$ cat config.mk
export PLATFORM = ihp-sg13g2
export DESIGN_NAME = mem_arbiter
export DESIGN_NICKNAME = d
export VERILOG_FILES = /design/src/rtl/mem_arb_pkg.sv /design/src/rtl/mem_arbiter_rr_pick.sv /design/src/rtl/mem_arbiter.sv
export SDC_FILE = /design/constraint.sdc
export NUM_CORES = 1
export LEC_CHECK = 0
export ABC_AREA = 0
export BUFFER_PORTS_ARGS = -buffer_cell sg13g2_buf_4
export CAP_MARGIN = 20
export CORE_ASPECT_RATIO = 1.4
export CORE_MARGIN = 35
export CORE_UTILIZATION = 42
export CTS_CLUSTER_DIAMETER = 150
export DETAILED_ROUTE_END_ITERATION = 10
export GPL_ROUTABILITY_DRIVEN = 0
export PLACE_DENSITY_LB_ADDON = 0.08
export SLEW_MARGIN = 20
export SYNTH_ARGS = -nofsm -noshare
export SYNTH_HDL_FRONTEND = slang
export SYNTH_SLANG_ARGS = --single-unit
$ cat constraint.sdc
create_clock -name clk -period 0.97 [get_ports clk]
set_input_delay 0.097 -clock clk [delete_from_list [all_inputs] [get_ports clk]]
set_output_delay 0.097 -clock clk [all_outputs]
set_load 0.01 [all_outputs]
$ cat src/rtl/mem_arb_pkg.sv
// Shared types for the CPU/DMA memory arbiter: owner and state encodings,
// the request bundle, and a helper for the round-robin pick.
package mem_arb_pkg;

   typedef enum logic [1:0] {
      NONE = 2'd0,
      CPU  = 2'd1,
      DMA  = 2'd2
   } owner_t;

   typedef enum logic [1:0] {
      IDLE   = 2'd0,
      ACCESS = 2'd1,
      ACK    = 2'd2
   } arb_state_t;

   localparam int REQ_AW = 32;
   localparam int REQ_DW = 32;

   // Request bundle at the default 32-bit address/data widths.
   typedef struct packed {
      logic                  we;
      logic [REQ_DW/8-1:0]   be;
      logic [REQ_AW-1:0]     addr;
      logic [REQ_DW-1:0]     wdata;
   } req_t;

   function automatic owner_t other_owner(input owner_t o);
      return (o == CPU) ? DMA : CPU;
   endfunction

endpackage

$ cat src/rtl/mem_arbiter_rr_pick.sv
// Two-way round-robin pick with a burst cap: the last owner keeps the memory
// under contention until it has taken MAX_BURST consecutive grants.
module rr_pick
   import mem_arb_pkg::*;
#(
   parameter int CW        = 3,
   parameter int MAX_BURST = 4
) (
   input  logic          cpu_req,
   input  logic          dma_req,
   input  owner_t        last_owner,
   input  logic [CW-1:0] burst_cnt,
   output owner_t        winner
);

   always_comb begin
      winner = NONE;
      if (cpu_req && dma_req) begin
         winner = (burst_cnt < CW'(MAX_BURST)) ? last_owner : other_owner(last_owner);
      end else if (cpu_req) begin
         winner = CPU;
      end else if (dma_req) begin
         winner = DMA;
      end
   end

endmodule

$ cat src/rtl/mem_arbiter.sv
// Shares one combinational-read memory between the CPU and the DMA/loader
// port: one registered access per grant, registered read data, ready pulse.
module mem_arbiter
   import mem_arb_pkg::*;
#(
   parameter int AW        = 32,
   parameter int DW        = 32,
   parameter int MAX_BURST = 4
) (
   input  logic            clk,
   input  logic            reset,
   input  logic            cpu_req,
   input  logic            cpu_we,
   input  logic [DW/8-1:0] cpu_be,
   input  logic [AW-1:0]   cpu_addr,
   input  logic [DW-1:0]   cpu_wdata,
   output logic [DW-1:0]   cpu_rdata,
   output logic            cpu_ready,
   input  logic            dma_req,
   input  logic            dma_we,
   input  logic [DW/8-1:0] dma_be,
   input  logic [AW-1:0]   dma_addr,
   input  logic [DW-1:0]   dma_wdata,
   output logic [DW-1:0]   dma_rdata,
   output logic            dma_ready,
   output logic [AW-1:0]   mem_addr,
   output logic [DW-1:0]   mem_wdata,
   output logic            mem_we,
   output logic [DW/8-1:0] mem_be,
   input  logic [DW-1:0]   mem_rdata,
   output owner_t          owner,
   output arb_state_t      state_dbg
);

   localparam int BW = DW/8;
   localparam int CW = $clog2(MAX_BURST + 1);
   localparam logic [CW-1:0] BURST_MAX = CW'(MAX_BURST);

   // Handshake: a master raises req with stable fields and holds them until
   // its one-cycle ready pulse; it may drop req or present the next request
   // at the edge ending ready. Fields are latched at grant.
   arb_state_t      state_q, state_d;
   owner_t          owner_q, owner_d;
   owner_t          last_q, last_d;
   logic [CW-1:0]   burst_q, burst_d;
   logic            we_q, we_d;
   logic [BW-1:0]   be_q, be_d;
   logic [AW-1:0]   addr_q, addr_d;
   logic [DW-1:0]   wdata_q, wdata_d;
   logic [DW-1:0]   rdata_q, rdata_d;
   owner_t          winner;

   rr_pick #(
      .CW        (CW),
      .MAX_BURST (MAX_BURST)
   ) u_pick (
      .cpu_req    (cpu_req),
      .dma_req    (dma_req),
      .last_owner (last_q),
      .burst_cnt  (burst_q),
      .winner     (winner)
   );

   always_comb begin
      state_d = state_q;
      owner_d = owner_q;
      last_d  = last_q;
      burst_d = burst_q;
      we_d    = we_q;
      be_d    = be_q;
      addr_d  = addr_q;
      wdata_d = wdata_q;
      rdata_d = rdata_q;
      case (state_q)
         IDLE: begin
            if (winner != NONE) begin
               state_d = ACCESS;
               owner_d = winner;
               if (winner == CPU) begin
                  we_d    = cpu_we;
                  be_d    = cpu_be;
                  addr_d  = cpu_addr;
                  wdata_d = cpu_wdata;
               end else begin
                  we_d    = dma_we;
                  be_d    = dma_be;
                  addr_d  = dma_addr;
                  wdata_d = dma_wdata;
               end
               if (winner == last_q) begin
                  burst_d = (burst_q < BURST_MAX) ? burst_q + CW'(1) : BURST_MAX;
               end else begin
                  burst_d = CW'(1);
                  last_d  = winner;
               end
            end
         end
         ACCESS: begin
            rdata_d = mem_rdata;
            state_d = ACK;
         end
         ACK: begin
            state_d = IDLE;
            owner_d = NONE;
         end
         default: begin
            state_d = IDLE;
            owner_d = NONE;
         end
      endcase
   end

   always_ff @(posedge clk or negedge reset) begin
      if (!reset) begin
         state_q <= IDLE;
         owner_q <= NONE;
         last_q  <= CPU;
         burst_q <= '0;
         we_q    <= 1'b0;
         be_q    <= '0;
         addr_q  <= '0;
         wdata_q <= '0;
         rdata_q <= '0;
      end else begin
         state_q <= state_d;
         owner_q <= owner_d;
         last_q  <= last_d;
         burst_q <= burst_d;
         we_q    <= we_d;
         be_q    <= be_d;
         addr_q  <= addr_d;
         wdata_q <= wdata_d;
         rdata_q <= rdata_d;
      end
   end

   // Gating by state lets the write strobe drop the moment reset clears state.
   assign mem_we    = (state_q == ACCESS) && we_q && (be_q != '0);
   assign mem_addr  = addr_q;
   assign mem_wdata = wdata_q;
   assign mem_be    = be_q;
   assign cpu_ready = (state_q == ACK) && (owner_q == CPU);
   assign dma_ready = (state_q == ACK) && (owner_q == DMA);
   assign cpu_rdata = rdata_q;
   assign dma_rdata = rdata_q;
   assign owner     = owner_q;
   assign state_dbg = state_q;

endmodule

==> results.json, run 1 <==
{
  "first_global_vias": 6784,
  "dpl.hpwl_um": 28700,
  "ant_nets": 0,
  "crit_required_ps": 1130,
  "crit_slowest_cell": "or4_1",
  "synth_mux_area_frac": 0.0641,
  "die_w_um": 198,
  "ir_worst_vdd_mv": 18.0,
  "fin_total_pwr_mw": 24.6,
  "drc": 0,
  "io_pins": 313,
  "vias": 6387,
  "status": "complete, but fails checks",
  "coreArea_sq_um": 22200,
  "slew_violations": 0,
  "initial_utilization": 0.434,
  "postLayoutCoreUtil": 0.866,
  "violations": "max-fanout violations, negative setup slack",
  "clk_pin_slew_ps": 30,
  "critPathMostFrequentCell": "buf_8",
  "synth_warnings": 1,
  "ys_types": 29,
  "overflow": 0,
  "viasPerCell": 5.80,
  "power.leakage_nw": 470,
  "drt-pass1-iter-count": 4,
  "synthXorXnorAreaFrac": 0.00302,
  "dr.first_iter.drc_count": 485,
  "synth_flop_cell": "dfrbpq_1",
  "drv_fanout": 1,
  "cts-root-buf": "buf_8",
  "worstHoldPathType": "input pin to register",
  "syn_inst": 545,
  "n_antenna_cell": 0,
  "synth-simple-area-share": 0.0266,
  "area.growth.synth_to_final_pct": 99.8,
  "fp-row-count": 46,
  "path_cells": "buf_1, inv_1, or4_1, buf_2, buf_8, buf_8, a21oi_2, a221oi_1",
  "cts_buffer_depth": 2,
  "synth.most_common_cell": "inv_1",
  "rsz0062_at_grt": "true",
  "power_density_nw_per_um2": 1280,
  "period_minus_slack_ps": 1120,
  "syn_nets": 719,
  "synth_common_cells": "inv_1 (146), dfrbpq_1 (110), a21oi_1 (75)",
  "tightest_slew_ps": 248,
  "worstPathArrival_ps": 1280,
  "syn_area_per_cell_sq_um": 17.7,
  "worstSetupPathType": "register to register",
  "track_usage": 0.107,
  "rrSetupSlack_ps": -150,
  "fp.dieH_um": 249,
  "period_share": 1.16,
  "cts_made_buffers": 17,
  "cts_tree": "built",
  "hold_viol_final": 0,
  "die_area_sq_um": 49300,
  "crit_fanout": 5,
  "htreeDepth": 4,
  "relSlewSlack": 0.901,
  "grt_pass1_wl_um": 57300,
  "drive_gt1_frac": 0.434,
  "wl_per_cell_um": 37.5,
  "synth_comb_area_leader": "compound AO/OA/AOI/OAI gates",
  "clock.fmax_ghz": 0.890,
  "grt_max_degree": 17,
  "wl_um": 41300,
  "skew_ps": 2.58,
  "yosysTopAreaCell": "dfrbpq_1",
  "critPathLaunchType": "register",
  "clk_latency_ps": 300,
  "synth_seq_cells": 110,
  "endpoint_kind": "register",
  "slowest_delay_ps": 240,
  "layout.nets": 1275,
  "cap_violations": 0,
  "synthesis.area_sq_um": 9630,
  "synth_compound_area_frac": 0.188,
  "portBuffers": 312,
  "synth_top_area_share": 0.560,
  "setup_violations": 76,
  "fin_ws_ps": -154,
  "antenna_found_initial": 0,
  "synthTopCellsByArea": "dfrbpq_1 (56%), a221oi_1 (10%), inv_1 (8.3%)",
  "cts_num_sinks": 110,
  "synth_seq_area_share": 0.560,
  "nWellTaps": 0
}
## sequential cells by signal, indices dropped and copies added, names as in the netlist
register,cells
we_q,1
mem_addr,32
burst_q,3
owner,2
state_dbg,2
mem_wdata,32
mem_be,4
cpu_rdata,32
last_q,2
## where the power goes
part | internal [mW] | total [mW] | switching, mW
clock network | 2.47 | 3.74 | 1.27
logic | 6.24 | 10.6 | 4.39
registers | 9.11 | 10.3 | 1.14
## cell families (layout without fill, tap and decap cells)
family | count (synthesis) | in the layout
DFF | 110 | 110
xor gates and xnor gates | 2 | 2
muxes | 34 | 34
buffers and inverters | 215 | 771
AOI/OAI and AO/OA | 156 | 156
and+or+nand+nor | 28 | 28
## worst max-delay path: cells and delay by family (launching register included)
kind	cells	cell delay, ps
AOI/OAI and AO/OA	2	140
and+or+nand+nor	1	240
buffers and inverters	5	410
DFF	1	200
## final cells by class
cell class              instances  area [sq um]
clock buffers                  17           749
clock inverters                 2          10.9
multi-input cells             220          3030
inverters                     146           795
fillers                       579          2970
flip-flops and latches        110          5400
repair buffers                606          9260
## layer usage
metal	track usage	routed length, um	up-vias
Metal3	0.159	17400	273
Metal1	-	-	3010
Metal4	0.00646	2310	2
Metal5	0	23	-
Metal2	0.274	21500	3102
## repair_timing
| item | in CTS | in global routing |
|---|---|---|
| pin swaps | 26 | 39 |
| hold buffers | 169 | 0 |
| gates resized for setup | 143 | 25 |
| endpoints found under the hold margin | 101 | 0 |
| gates cloned | 0 | 0 |
| setup buffers | 17 | 4 |
| endpoints found under the setup margin | 98 | 106 |
## final timing paths
kind / to / cells after the start / startpoint
hold reg to reg: mem_addr[22] / 2 / mem_addr[22]
setup / recovery: mem_wdata[29] / 8 / last_q[0]
min in group asynchronous: mem_be[0] / 2 / reset
hold / removal: mem_wdata[31] / 3 / dma_wdata[31]
setup reg to reg: mem_wdata[29] / 8 / last_q[0]
max in group asynchronous: cpu_rdata[22] / 3 / reset
## through the flow
stage / hold slack (ps) / cells / TNS, ps / area (sq um) / setup slack [ps]
after floorplan: 194 / 545 / 0 / 9630 / 3.68
after global placement: 273 / 894 / -4760 / 14400 / -99.5
after detailed placement: 276 / 894 / -6900 / 14400 / -173
after CTS: 17.2 / 1097 / -3550 / 19000 / -111
after global routing: 24.4 / 1101 / -12680 / 19200 / -208
final: 24.8 / 1101 / -7550 / 19200 / -154
## cell usage in the layout (no fill, tap or decap), types with 4 or more instances in the layout
cell / count
buf_1: 41
dlygate4sd3_1: 169
a21oi_1: 27
dfrbpq_1: 106
o21ai_1: 5
buf_16: 27
buf_4: 323
a21oi_2: 49
buf_2: 31
inv_1: 148
mux2_1: 34
a21o_1: 4
nor2_2: 4
a221oi_1: 69
buf_8: 32
dfrbpq_2: 4
No activity file was read; power rests on OpenSTA's default activity.
==> run 2: changes to the inputs <==
--- a/config.mk
+++ b/config.mk
@@ -18,4 +18,5 @@
 export SLEW_MARGIN = 20
 export SYNTH_ARGS = -nofsm -noshare
 export SYNTH_HDL_FRONTEND = slang
+export SYNTH_HIERARCHICAL = 1
 export SYNTH_SLANG_ARGS = --single-unit
==> results.json, run 2 <==
{
  "slew_violations": 0,
  "drive_gt1_frac": 0.556,
  "slowest_delay_ps": 190,
  "clk_latency_ps": 300,
  "period_share": 1.28,
  "crit_required_ps": 1140,
  "power_density_nw_per_um2": 1440,
  "track_usage": 0.0922,
  "vias": 5523,
  "synth_warnings": 4,
  "synth.most_common_cell": "a21oi_1",
  "fp-row-count": 46,
  "critPathTopFamily": "simple AND/OR/NAND/NOR gates",
  "cap_violations": 0,
  "metal4_length_um": 715,
  "hold_end": "mem_addr[0]",
  "die_w_um": 199,
  "die_area_sq_um": 49700,
  "n_antenna_cell": 0,
  "p_sw_frac": 0.276,
  "clk_pin_slew_ps": 30,
  "crit_slowest_cell": "dfrbpq_2",
  "reg2reg_to": "mem_addr[28]",
  "setup_violations": 77,
  "htreeDepth": 4,
  "clock.fmax_ghz": 0.807,
  "synth_flop_cell": "dfrbpq_1",
  "io_pins": 313,
  "ys_types": 27,
  "reg2regPathDepth": 11,
  "period_minus_slack_ps": 1240,
  "coreArea_sq_um": 22400,
  "hold_start": "dma_addr[0]",
  "nWellTaps": 0,
  "relSlewSlack": 0.905,
  "cts_made_buffers": 17,
  "dpl.hpwl_um": 28000,
  "worstHoldPathType": "input pin to register",
  "grt_max_degree": 17,
  "grt_pass1_wl_um": 49100,
  "crit_fanout": 8,
  "dp_slack_ps": -281,
  "power_frac_seq": 0.389,
  "synthesis.area_sq_um": 9740,
  "wl_um": 36000,
  "dr.first_iter.drc_count": 325,
  "synth_common_cells": "a21oi_1 (140), dfrbpq_1 (110), nor2_1 (76)",
  "area.growth.synth_to_final_pct": 90.2,
  "synth_seq_cells": 110,
  "wl_per_cell_um": 35.6,
  "drc": 0,
  "syn_inst": 537,
  "layout_commonest_cell": "buf_4",
  "pwr-share-clk": 0.148,
  "cts-root-buf": "buf_8",
  "internal_power_mw": 19.3,
  "cts_tree": "built",
  "p_sw_mw": 7.37,
  "fin_hold_ws_ps": 10.5,
  "cts_num_sinks": 110,
  "power.leakage_nw": 507,
  "endpoint_kind": "register",
  "initial_utilization": 0.436,
  "hold_viol_final": 0,
  "first_global_vias": 5742,
  "synthTopCellsByArea": "dfrbpq_1 (55%), a21oi_1 (13%), and2_1 (6.5%)",
  "fin_ws_ps": -270,
  "synth_top_area_share": 0.553,
  "viasPerCell": 5.45,
  "min_path_cells": 3,
  "fin_total_pwr_mw": 26.7,
  "critPathLaunchType": "register",
  "overflow": 0,
  "worstPathArrival_ps": 1410,
  "cts_buffer_depth": 2,
  "synth_seq_area_share": 0.553,
  "syn_nets": 711,
  "highest_layer": "Metal4",
  "worstSetupPathType": "register to register",
  "dpl-instance-area_sq_um": 14500,
  "drt-pass1-iter-count": 4,
  "antenna_found_initial": 0,
  "path_cells": "inv_4, nand3b_1, nand3_1, and2_2, nor2_2, nand2b_2, inv_8, buf_8, buf_4, nor2_1, a21oi_1",
  "ir_worst_vdd_mv": 33.6,
  "skew_ps": 7.41,
  "status": "complete, but fails checks",
  "violations": "max-fanout violations, negative setup slack",
  "rrSetupSlack_ps": -270,
  "rsz0062_at_grt": "true",
  "final_area_sq_um": 18500,
  "syn_area_per_cell_sq_um": 18.1,
  "tightest_slew_ps": 238,
  "drv_fanout": 1,
  "wl_metal3_um": 15700,
  "ant_nets": 0,
  "yosysTopAreaCell": "dfrbpq_1",
  "path_buf_inv": 4,
  "pwr-share-comb": 0.462,
  "metal2_length_um": 19600,
  "layout_common_cells": "buf_4 (317), dfrbpq_1 (105), a21oi_2 (86)",
  "layout.nets": 1174,
  "portBuffers": 312,
  "fp.dieH_um": 250,
  "regToRegStartpoint": "last_q[0]"
}
-- run 2: power groups by stage --
stage          Combinational (mW)  Sequential (mW)  Clock, mW
6_report                     12.3             10.4       3.96
5_1_grt                      13.1             10.6       4.18
4_1_cts                      11.2             10.3       4.02
3_5_place_dp                 9.25             10.3          0
3_3_place_gp                 9.10             10.2          0
2_1_floorplan                4.06             10.4          0
-- run 2: logic make-up after synthesis --
group / share of synthesized area
AO/OA/AOI/OAI: 0.141
XOR/XNOR: 0.00298
buffers and inverters: 0.104
flip-flops: 0.553
multiplexers: 0.0596
AND/OR/NAND/NOR: 0.139
-- run 2: per-stage QoR --
step	utilization	cells	TNS, ps
2_1_floorplan	-	537	-10020
3_3_place_gp	0.650	887	-15050
3_5_place_dp	0.650	887	-17050
4_1_cts	0.797	1006	-13160
5_1_grt	0.828	1013	-25010
6_report	0.828	1013	-16340
-- run 2: timing repair --
action	in CTS	in global routing
gates cloned	0	0
pin swaps	68	8
resized for setup	158	89
endpoints found under the hold margin	74	3
hold buffers	74	3
setup buffers	13	6
setup endpoints to repair	77	107
-- run 2: how the worst max path moves through the flow --
stage                from             to  slack (ps)  cells past startpoint
6_report        last_q[0]   mem_addr[28]        -270                     11
3_3_place_gp    last_q[0]   mem_addr[31]        -240                      9
4_1_cts         last_q[0]  mem_wdata[20]        -210                     10
2_1_floorplan   last_q[0]  mem_wdata[19]        -190                     12
5_1_grt        burst_q[2]    mem_addr[9]        -370                     10
3_5_place_dp    last_q[0]      mem_be[2]        -280                      9
-- run 2: cell type report --
type | count | area (sq um)
clock buffer | 30 | 844
clock inverter | 2 | 10.9
fill | 679 | 3840
inverter | 11 | 83.5
multi-input combinational | 347 | 4010
sequential | 110 | 5400
timing repair buffer | 513 | 8180
-- run 2: routing by layer --
layer / vias to the layer above / global-route usage
Metal1: 2804 / -
Metal2: 2607 / 0.236
Metal3: 112 / 0.142
Metal4: 0 / 0.00133
Metal5: - / 0
-- run 2: worst min-delay path, stage by stage --
cell and delay, ps:
buf_4 60, a21oi_1 70, a21oi_1 50
==> run 3: changes to the inputs <==
--- a/config.mk
+++ b/config.mk
@@ -14,7 +14,7 @@
 export CTS_CLUSTER_DIAMETER = 150
 export DETAILED_ROUTE_END_ITERATION = 10
 export GPL_ROUTABILITY_DRIVEN = 0
-export PLACE_DENSITY_LB_ADDON = 0.08
+export PLACE_DENSITY = 0.75
 export SLEW_MARGIN = 20
 export SYNTH_ARGS = -nofsm -noshare
 export SYNTH_HDL_FRONTEND = slang
==> results.json, run 3 (synthesis gave the netlist of run 2 again) <==
{
  "status": "complete, but fails checks",
  "violations": "max-fanout violations, negative setup slack",
  "rrSetupSlack_ps": -320,
  "grt_max_degree": 17,
  "clock.fmax_ghz": 0.774,
  "tightest_slew_ps": 272,
  "rsz0062_at_grt": "true",
  "min_path_cells": 3,
  "fin_total_pwr_mw": 26.5,
  "dpl-instance-area_sq_um": 14600,
  "period_share": 1.33,
  "skew_ps": 8.96,
  "cts_num_sinks": 110,
  "worstPathArrival_ps": 1460,
  "antenna_found_initial": 0,
  "clk_pin_slew_ps": 30,
  "seq_area_sq_um": 5400,
  "cts_buffer_depth": 2,
  "drt-pass1-iter-count": 4,
  "clk_latency_ps": 300,
  "drv_fanout": 1,
  "io_pins": 313,
  "n_antenna_cell": 0,
  "nWellTaps": 0,
  "placed_cells": 879,
  "track_usage": 0.101,
  "power.leakage_nw": 526,
  "cap_violations": 0,
  "final_area_sq_um": 18000,
  "dpl.hpwl_um": 28900,
  "fp.dieH_um": 250,
  "overflow": 0,
  "ant_nets": 0,
  "slew_violations": 0,
  "regToRegStartpoint": "last_q[0]",
  "ir_worst_vdd_mv": 16.0,
  "layout_commonest_cell": "buf_4",
  "crit_required_ps": 1140,
  "relSlewSlack": 0.892,
  "grt_pass1_wl_um": 53100,
  "cp-startpoint": "last_q[0]",
  "drc": 0,
  "fp-row-count": 46,
  "drive_gt1_frac": 0.537,
  "worstSetupPathType": "register to register",
  "multiInputGateArea_sq_um": 3860,
  "setup_tns_ps": -17820,
  "dr.first_iter.drc_count": 362,
  "wl_um": 40300,
  "reg2reg_to": "mem_addr[11]",
  "coreArea_sq_um": 22400,
  "reg2regPathDepth": 11,
  "cts_tree": "built",
  "first_global_vias": 5647,
  "viasPerCell": 5.86,
  "stdcell_count": 986,
  "crit_fanout": 8,
  "hold_viol_final": 0,
  "dp_slack_ps": -307,
  "cts-root-buf": "buf_8",
  "layout.nets": 1149,
  "fin_hold_ws_ps": 7.37,
  "setup_violations": 82,
  "endpoint_kind": "register",
  "vias": 5778,
  "fin_ws_ps": -322,
  "hold_start": "dma_wdata[12]",
  "worstHoldPathType": "input pin to register",
  "layout_common_cells": "buf_4 (317), dfrbpq_1 (106), a21oi_1 (84)",
  "period_minus_slack_ps": 1290,
  "initial_utilization": 0.436,
  "postLayoutCoreUtil": 0.803,
  "power_density_nw_per_um2": 1470,
  "htreeDepth": 4,
  "die_w_um": 199,
  "hold_end": "mem_wdata[12]",
  "portBuffers": 312,
  "critPathLaunchType": "register",
  "fill_cells": 730,
  "die_area_sq_um": 49700,
  "area.growth.synth_to_final_pct": 84.5,
  "cts_made_buffers": 17,
  "wl_per_cell_um": 40.9
}
-- run 3: changes by cell type in the layout (fill, tap and decap cells not counted), sizes merged --
cell / previous run / this run
buf: 466 / 449
dlygate4sd3: 77 / 67
-- run 3: how the worst max path moves through the flow --
stage | end | slack, ps | cells past startpoint
final | mem_addr[11] | -320 | 11
after global routing | mem_addr[11] | -420 | 11
after CTS | mem_addr[31] | -270 | 12
after detailed placement | mem_addr[17] | -310 | 12
after global placement | mem_addr[8] | -240 | 10
after floorplan | mem_wdata[19] | -190 | 12
-- run 3: area by class of cell --
cell class                 instances  area share
clock buffer                      28      0.0461
inverter                          11     0.00444
timing repair buffer             488       0.434
clock inverter                     2    0.000606
multi-input combinational        347       0.215
sequential                       110       0.300
-- run 3: per-layer routing --
metal	part of all wire	global-route usage	routed length [um]	vias up
Metal1	-	-	-	2745
Metal2	0.59	0.290	23700	2825
Metal4	0.041	0.00248	1660	0
Metal5	0	0	0	-
Metal3	0.37	0.130	15000	208
-- run 3: what timing repair did --
action                                  CTS  global route
gates resized for setup                 131            64
pin swaps                                12            19
hold endpoints to repair                 59             8
hold buffers                             59             8
endpoints found under the setup margin   77           106
setup buffers                             8             5
-- run 3: critical path: stages (launching register included) --
cell,delay [ps]
dfrbpq_2,190
inv_4,30
nand3b_1,110
o21ai_1,80
a21oi_2,90
nor2b_2,110
buf_8,100
buf_16,80
buf_16,70
and2_1,90
a21oi_2,90
a21oi_1,100
-- run 3: report_power, final --
part           total [mW]  switching, mW  internal, mW
Combinational        12.0           5.04          6.93
Sequential           10.5           1.24          9.26
Clock                4.00           1.40          2.60
